### config.mk
export PLATFORM = ihp-sg13g2
export DESIGN_NAME = multi_timer
export DESIGN_NICKNAME = d
export VERILOG_FILES = /design/src/rtl/multi_timer_pkg.sv /design/src/rtl/timer_prescaler.sv /design/src/rtl/multi_timer.sv
export SDC_FILE = /design/constraint.sdc
export NUM_CORES = 1
export LEC_CHECK = 0
export BUFFER_PORTS_ARGS = -buffer_cell sg13g2_buf_2
export CAP_MARGIN = 5
export CORE_MARGIN = 24
export CORE_UTILIZATION = 39
export CTS_BUF_LIST = sg13g2_buf_2
export DETAILED_ROUTE_END_ITERATION = 8
export PLACE_DENSITY_LB_ADDON = 0.25
export SETUP_SLACK_MARGIN = 0.4
export SYNTH_ARGS = -nofsm -noshare
export SYNTH_HDL_FRONTEND = slang
export SYNTH_SLANG_ARGS = --single-unit
### constraint.sdc
create_clock -name clk -period 2.61 [get_ports clk]
set_input_delay 0.261 -clock clk [delete_from_list [all_inputs] [get_ports clk]]
set_output_delay 0.261 -clock clk [all_outputs]
set_load 0.01 [all_outputs]
### src/rtl/multi_timer_pkg.sv
// Shared types and defaults for the multi-channel countdown timer.
package multi_timer_pkg;

    typedef enum logic [1:0] {
        ST_IDLE  = 2'd0,
        ST_RUN   = 2'd1,
        ST_PAUSE = 2'd2,
        ST_DONE  = 2'd3
    } ch_state_e;

    localparam int DEFAULT_CLK_HZ = 50000000;
    localparam int DEFAULT_TIME_W = 17;

    // Counter width for a 0..hz-1 prescaler; never narrower than one bit.
    function automatic int presc_width(input int hz);
        return (hz > 1) ? $clog2(hz) : 1;
    endfunction

endpackage

### src/rtl/timer_prescaler.sv
// Free-running 0..CLK_HZ-1 counter producing a one-cycle tick while the count sits at CLK_HZ-1.
module timer_prescaler
    import multi_timer_pkg::*;
#(
    parameter int CLK_HZ = DEFAULT_CLK_HZ
) (
    input  logic clk,
    input  logic reset,
    output logic tick
);

    localparam int               CNT_W = presc_width(CLK_HZ);
    localparam logic [CNT_W-1:0] LAST  = CNT_W'(CLK_HZ - 1);

    logic [CNT_W-1:0] cnt_q, cnt_d;
    logic             tick_q, tick_d;

    // Tick is registered from the next count so it is high exactly while cnt_q == LAST.
    always_comb begin
        cnt_d  = (cnt_q == LAST) ? '0 : cnt_q + 1'b1;
        tick_d = (cnt_d == LAST);
    end

    always_ff @(posedge clk) begin
        if (!reset) begin
            cnt_q  <= '0;
            tick_q <= 1'b0;
        end else begin
            cnt_q  <= cnt_d;
            tick_q <= tick_d;
        end
    end

    assign tick = tick_q;

endmodule

### src/rtl/multi_timer.sv
// N_CH independent seconds countdown channels sharing one prescaler.
// Define MULTI_TIMER_AUTORELOAD_EN to reload from the shadow value on expiry instead of stopping.
module multi_timer
    import multi_timer_pkg::*;
#(
    parameter int CLK_HZ = DEFAULT_CLK_HZ,
    parameter int TIME_W = DEFAULT_TIME_W,
    parameter int N_CH   = 2
) (
    input  logic                   clk,
    input  logic                   reset,
    input  logic [N_CH-1:0]        load,
    input  logic [N_CH*TIME_W-1:0] start_time,
    input  logic [N_CH-1:0]        run,
    input  logic [N_CH-1:0]        ack,
    output logic [N_CH*TIME_W-1:0] remaining,
    output logic [N_CH-1:0]        done,
    output logic [N_CH-1:0]        flash,
    output logic                   tick
);

    logic tick_w;

    timer_prescaler #(
        .CLK_HZ (CLK_HZ)
    ) u_prescaler (
        .clk   (clk),
        .reset (reset),
        .tick  (tick_w)
    );

    assign tick = tick_w;

    generate
        for (genvar gi = 0; gi < N_CH; gi++) begin : g_ch
            ch_state_e         state_q, state_d;
            logic [TIME_W-1:0] rem_q, rem_d;
            logic [TIME_W-1:0] shadow_q, shadow_d;
            logic [TIME_W-1:0] start_val;
            logic              done_q, done_d;
            logic              flash_q, flash_d;

            assign start_val = start_time[gi*TIME_W +: TIME_W];

            always_comb begin
                state_d  = state_q;
                rem_d    = rem_q;
                shadow_d = shadow_q;
                flash_d  = flash_q;
`ifdef MULTI_TIMER_AUTORELOAD_EN
                done_d   = 1'b0;
`else
                done_d   = done_q;
`endif
                if (load[gi]) begin
                    rem_d    = start_val;
                    shadow_d = start_val;
                    done_d   = 1'b0;
                    flash_d  = 1'b0;
                    state_d  = ST_IDLE;
                end else if (ack[gi] && state_q == ST_DONE) begin
                    done_d  = 1'b0;
                    flash_d = 1'b0;
                    state_d = ST_IDLE;
                end else begin
                    case (state_q)
                        ST_IDLE: begin
                            if (run[gi] && rem_q != '0)
                                state_d = ST_RUN;
                        end
                        ST_RUN: begin
                            // Dropping run wins over a coincident tick.
                            if (!run[gi]) begin
                                state_d = ST_PAUSE;
                            end else if (tick_w) begin
                                if (rem_q == TIME_W'(1)) begin
`ifdef MULTI_TIMER_AUTORELOAD_EN
                                    rem_d   = shadow_q;
                                    done_d  = 1'b1;
`else
                                    rem_d   = '0;
                                    done_d  = 1'b1;
                                    state_d = ST_DONE;
`endif
                                end else if (rem_q != '0) begin
                                    rem_d = rem_q - 1'b1;
                                end
                            end
                        end
                        ST_PAUSE: begin
                            if (run[gi])
                                state_d = ST_RUN;
                        end
                        ST_DONE: begin
                            if (tick_w)
                                flash_d = ~flash_q;
                        end
                        default: state_d = ST_IDLE;
                    endcase
                end
            end

            always_ff @(posedge clk) begin
                if (!reset) begin
                    state_q  <= ST_IDLE;
                    rem_q    <= '0;
                    shadow_q <= '0;
                    done_q   <= 1'b0;
                    flash_q  <= 1'b0;
                end else begin
                    state_q  <= state_d;
                    rem_q    <= rem_d;
                    shadow_q <= shadow_d;
                    done_q   <= done_d;
                    flash_q  <= flash_d;
                end
            end

            assign remaining[gi*TIME_W +: TIME_W] = rem_q;
            assign done[gi]                       = done_q;
            assign flash[gi]                      = flash_q;
        end
    endgenerate

endmodule
==> results.json, run 1 <==
{
  "fin_ws_ps": 840,
  "tap_cells": 0,
  "synth_area_um2": 7110,
  "timing.reg2reg.setup_slack_ps": 840,
  "syn_area_per_cell_um2": 15.9,
  "grt_pass1_wl_um": 22300,
  "start_util_pct": 39.9,
  "period_minus_slack_ps": 1770,
  "ant_nets": 0,
  "critPathRequiredTime_ps": 2820,
  "setup.worst_path.end_class": "flop",
  "die_x_um": 183,
  "violations": "fanout limit",
  "fmax_mhz": 565,
  "worst_ir_drop_vdd_v": 0.00296,
  "max_stage_delay_ps": 370,
  "drc": 0,
  "gp_congestion": 0.537,
  "ctsResizeCount": 0,
  "drive_gt1_share_pct": 16.6,
  "synth_ff_type": "dfrbpq_1",
  "vias": 3458,
  "yosys.area.top_type": "dfrbpq_1",
  "area_growth_pct": 18.0,
  "crit_top_cell": "nor4_2",
  "holdCritPathClass": "in2reg",
  "slew_headroom_pct": 84.4,
  "routedWlPerCell_um": 23.1,
  "worstSetupPathType": "reg2reg",
  "dieHeight_um": 183,
  "core.rowCount": 35,
  "slowest_stage": "nor4_2",
  "diodes": 0,
  "synthCells": 447,
  "maxCapViolations": 0,
  "synth_area_leaders": "dfrbpq_1, o21ai_1, a21oi_1, nor2_1, xor2_1",
  "via_per_inst": 5.69,
  "dpl.hpwl_um": 11300,
  "netlist.area_leader.share_pct": 47.5,
  "fillerInstances": 1107,
  "yosys_warnings": 1,
  "finalSetupViolCount": 0,
  "period_share_pct": 67.8,
  "antenna_found_initial": 0,
  "tritoncts": "done",
  "worstSetupStartpointType": "flop",
  "detailedPlace.worstSlack_ps": 886,
  "hold_viol_final": 0,
  "die-area_um2": 33500,
  "synth-seq-cells": 69,
  "ios": 81,
  "slew_violations": 0,
  "grtUsageTotal_pct": 5.89,
  "worstPathArrival_ps": 1980,
  "grt_max_degree": 17,
  "fin_nets": 641,
  "cts_made_buffers": 17,
  "synth.yosys.seq_area_share_pct": 47.5,
  "clock_latency_ps": 330,
  "placed_cells": 580,
  "status": "finished, violations left",
  "synth_cell_types": 31,
  "power_density_nw_per_um2": 245,
  "drv_fanout": 1,
  "first_global_vias": 3494,
  "initialDrtViolationCount": 194,
  "drt_wl_total_um": 14100,
  "rsz0062_at_grt": "false",
  "clk_pin_slew_ps": 70,
  "cp_cell_sequence": "nand4_1 > nor4_2 > nand3_1 > o21ai_1 > buf_1 > nor4_2",
  "fin_worst_skew_ps": 14.0,
  "cts_hold_buf": 0,
  "crit_path_max_fanout": 7,
  "cts_root_buf": "buf_2",
  "grt-ovfl-total": 0,
  "core_area_um2": 17800,
  "final_cell_count_no_fill": 608,
  "h-tree-depth": 4,
  "cellLeakagePower_nw": 613,
  "tns_ps": 0,
  "cts_sinks": 69,
  "hold_ws_ps": 102,
  "worst_pin_slew_ps": 391,
  "drt_pass1_iterations": 4,
  "cts_buffer_depth": 2,
  "cts_setup_buffers": 0,
  "port_buffers": 80
}
-- per-layer routing --
| metal | routed length (um) | vias up | share of wire (%) | global-route usage (%) |
|---|---|---|---|---|
| Metal5 | 0 | - | 0 | 0 |
| Metal4 | 231 | 0 | 1.6 | 0 |
| Metal3 | 6070 | 56 | 43 | 9.01 |
| Metal2 | 7750 | 1543 | 55 | 15.2 |
| Metal1 | - | 1859 | - | - |
-- Yosys cell counts, types with 13 or more instances --
cell      number
a21oi_1       44
buf_1         28
dfrbpq_1      69
inv_1         16
nand2_1       15
nand3_1       22
nand4_1       13
nor2_1        45
nor3_1        16
nor4_1        16
o21ai_1       48
xnor2_1       19
xor2_1        22
-- area by class of cell --
| cell class | instances | area [um^2] | share of cell area (%) |
|---|---|---|---|
| inverter | 16 | 87.1 | 1.04 |
| clock buffer | 17 | 154 | 1.84 |
| tie | 69 | 501 | 5.97 |
| sequential | 69 | 3380 | 40.3 |
| multi-input combinational | 326 | 3340 | 39.8 |
| clock inverter | 11 | 59.9 | 0.714 |
| timing repair buffer | 100 | 871 | 10.4 |
-- cell usage in the layout, fill, tap and decap left out, types with 2 or more instances in the layout --
cell type / synthesis / layout
dfrbpq_1: 69 / 69
nand3b_1: 4 / 4
tiehi: 1 / 69
mux2_1: 2 / 2
xor2_1: 22 / 22
nand2b_1: 6 / 6
nor2_1: 45 / 45
or2_1: 10 / 10
and4_1: 4 / 4
buf_2: 4 / 97
nor4_2: 4 / 4
buf_1: 28 / 20
nand3_1: 22 / 22
nor3_1: 16 / 16
nand2_1: 15 / 15
or3_1: 7 / 7
nand4_1: 13 / 13
nor2b_1: 7 / 7
or4_1: 9 / 9
a221oi_1: 3 / 3
and2_1: 5 / 5
xnor2_1: 19 / 19
o21ai_1: 48 / 48
a21o_1: 3 / 3
nor4_1: 16 / 16
inv_1: 16 / 27
a21oi_1: 44 / 44
-- registers in the layout, indices dropped and copies added (netlist names) --
name	cells
u_prescaler.tick	1
g_ch.rem_q	34
g_ch.done_q	2
u_prescaler.cnt_q	26
g_ch.flash_q	2
g_ch.state_q	4
-- through the flow --
step / cell area, um^2 / util [%] / power [mW]
6_report: 8390 / 47.0 / 2.06
5_1_grt: 8390 / 47.0 / 2.15
4_1_cts: 8390 / 47.0 / 2.08
3_5_place_dp: 8180 / 45.8 / 1.69
3_3_place_gp: 8180 / 45.8 / 1.69
2_1_floorplan: 7610 / - / 1.62
-- worst max-delay path, delay by kind of cell (launching register included) --
family	cells	cell delay, ps
and+or+nand+nor	4	900
buffers and inverters	1	230
DFF	1	250
AOI/OAI and AO/OA	1	280
-- kinds of logic after synthesis --
kind of cell	after synthesis	synth area share (%)
mux	2	0.510
flops	69	47.5
buf+inv	51	5.46
other cells	1	0.102
simple gates	184	25.0
compound gates	99	13.0
xor+xnor	41	8.37
-- where the power goes --
part           internal [mW]  switching [mW]  total, mW
clock network          0.139           0.251      0.391
registers               1.46          0.0290       1.49
logic                 0.0743           0.101      0.175
-- worst paths after layout --
check | from | end | depth (start not counted)
max | u_prescaler.cnt_q[0] | u_prescaler.tick | 6
min | start_time[33] | g_ch[1].rem_q[16] | 3
max reg2reg | u_prescaler.cnt_q[0] | u_prescaler.tick | 6
min reg2reg | g_ch[0].done_q | g_ch[0].done_q | 2
(Power assumes the default switching activity.)
==> run 2: changes to the inputs <==
==> constraint.sdc (replaced) <==
create_clock -name clk -period 1.6 [get_ports clk]
set_input_delay 0.16 -clock clk [delete_from_list [all_inputs] [get_ports clk]]
set_output_delay 0.16 -clock clk [all_outputs]
set_load 0.01 [all_outputs]
==> run 2 against run 1 <==
Against the previous run: the flow still finishes with violations (fanout limit); global-route usage rose by 0.16 points; critical path depth rose by 3; register-to-register slack worse by 540 ps; power up 72%; non-clock buffer count increased by 114; highest routed layer is now Metal5.
==> results.json, run 2 (same netlist as run 1, synthesis figures left out) <==
{
  "fin_ws_ps": 275,
  "cp_num_buf_inv": 4,
  "area_growth_pct": 40.4,
  "route.metal4.wl_um": 534,
  "crit_family": "buffers and inverters",
  "drv_fanout": 1,
  "top_regs": "g_ch.rem_q: 34 flops, u_prescaler.cnt_q: 26 flops, g_ch.state_q: 4 flops",
  "wl_metal3_um": 6340,
  "cellLeakagePower_nw": 541,
  "core.rowCount": 35,
  "total_power_mw": 3.53,
  "period_minus_slack_ps": 1320,
  "dieHeight_um": 183,
  "power_density_nw_per_um2": 354,
  "ios": 81,
  "setup.worst_path.end_class": "flop",
  "fin_worst_skew_ps": 20.2,
  "gp_congestion": 0.543,
  "holdPathEnd": "g_ch[1].rem_q[6]",
  "cp_cell_sequence": "dlygate4sd3_1 > buf_2 > nand3b_1 > or4_1 > buf_2 > buf_1 > nor4_2 > xnor2_1 > a21oi_1",
  "drt_pass1_iterations": 4,
  "vias": 3981,
  "grt_pass1_wl_um": 23300,
  "worst_ir_drop_vdd_v": 0.00854,
  "fin_nets": 755,
  "max_stage_delay_ps": 360,
  "utilization_pct": 56.0,
  "largest_register": "g_ch.rem_q",
  "initialDrtViolationCount": 275,
  "slew_violations": 0,
  "grt-ovfl-total": 0,
  "core_area_um2": 17800,
  "routedWlPerCell_um": 22.6,
  "maxCapViolations": 0,
  "fillerInstances": 1010,
  "timing.rr.end": "g_ch[0].rem_q[10]",
  "drc": 0,
  "rr_startpoint": "g_ch[0].rem_q[1]",
  "detailedPlace.worstSlack_ps": 215,
  "clock_latency_ps": 330,
  "final_cell_count_no_fill": 726,
  "clk_pin_slew_ps": 60,
  "hold_path_depth": 3,
  "slowest_stage": "dlygate4sd3_1",
  "critPathLaunch": "run[0]",
  "slew_headroom_pct": 89.9,
  "finalSetupViolCount": 0,
  "cts_sinks": 69,
  "port_buffers": 80,
  "ant_nets": 0,
  "cts_root_buf": "buf_2",
  "status": "finished, violations left",
  "antenna_found_initial": 0,
  "crit_top_cell": "buf_2",
  "grtUsageTotal_pct": 6.05,
  "wl_metal2_um": 9480,
  "holdCritPathClass": "in2reg",
  "tritoncts": "done",
  "via_per_inst": 5.48,
  "seqCellArea_um2": 3430,
  "cts_made_buffers": 17,
  "p_sw_mw": 0.670,
  "first_global_vias": 3694,
  "die_x_um": 183,
  "switching_share_pct": 19.0,
  "start_util_pct": 39.9,
  "critPathRequiredTime_ps": 1810,
  "period_share_pct": 82.8,
  "drt_wl_total_um": 16400,
  "pwr-share-clk_pct": 19.6,
  "worstSetupPathType": "in2reg",
  "r2r_cells": 7,
  "placed_cells": 592,
  "internal_power_mw": 2.86,
  "fmax_mhz": 755,
  "cts_buffer_depth": 2,
  "hold_viol_final": 0,
  "worstSetupStartpointType": "input pin",
  "layout.cells.most_common": "buf_2",
  "dpl.hpwl_um": 11300,
  "rsz0062_at_grt": "true",
  "layout_common_cells": "buf_2, buf_1, tiehi",
  "diodes": 0,
  "worstHoldStart": "start_time[23]",
  "h-tree-depth": 4,
  "seq_power_share_pct": 69.0,
  "grt_max_degree": 17,
  "worstPathArrival_ps": 1530,
  "pwr-share-comb_pct": 11.4,
  "crit_path_max_fanout": 4,
  "largest_reg_flops": 34,
  "tap_cells": 0,
  "violations": "fanout limit",
  "timing.reg2reg.setup_slack_ps": 300,
  "multi_input_area_um2": 3600,
  "drive_gt1_share_pct": 27.0,
  "die-area_um2": 33500,
  "tns_ps": 0,
  "worst_pin_slew_ps": 254
}
-- run 2: worst register-to-register path: cells and delay by family, from the launching register on --
family / cells / stage delay [ps]
flops: 1 / 200
simple gates: 3 / 590
xor+xnor: 1 / 130
buf+inv: 2 / 190
compound gates: 1 / 70
-- run 2: worst max path at each step --
stage,cells past startpoint,end
6_report,9,g_ch[0].rem_q[10]
5_1_grt,7,g_ch[0].rem_q[10]
4_1_cts,7,u_prescaler.tick
3_5_place_dp,6,u_prescaler.tick
3_3_place_gp,6,g_ch[0].rem_q[13]
2_1_floorplan,8,u_prescaler.cnt_q[13]
-- run 2: layer usage --
layer / share of wire (%) / global-route usage [%]
Metal2: 58 / 15.9
Metal3: 39 / 9.06
Metal4: 3.3 / 0
Metal5: 0.12 / 0
-- run 2: layout make-up --
| cell class | count | area share (%) |
|---|---|---|
| multi-input cells | 326 | 36.1 |
| repair buffers | 214 | 21.1 |
| tie cells | 69 | 5.02 |
| inverters | 16 | 0.872 |
| clock buffers | 21 | 1.91 |
| flip-flops and latches | 69 | 34.4 |
| clock inverters | 11 | 0.600 |
-- run 2: timing repair --
action / CTS / global route
setup buffers: 33 / 39
gates resized for setup: 34 / 47
setup endpoints to repair: 59 / 60
hold endpoints to repair: 8 / 22
pin swaps: 24 / 46
hold buffers: 8 / 22
-- run 2: through the flow --
step	instance area, um^2	hold slack [ps]
floorplan	7680	248
CTS	9080	1.82
global placement	8330	301
detailed placement	8330	289
global route	9980	14.1
finish	9980	51.4
-- run 2: power by group through the flow --
| stage | logic, mW | registers [mW] | clock network, mW |
|---|---|---|---|
| 6_report | 0.403 | 2.44 | 0.693 |
| 2_1_floorplan | 0.175 | 2.47 | 0 |
| 3_3_place_gp | 0.290 | 2.47 | 0 |
| 3_5_place_dp | 0.293 | 2.47 | 0 |
| 5_1_grt | 0.442 | 2.44 | 0.794 |
| 4_1_cts | 0.327 | 2.44 | 0.723 |
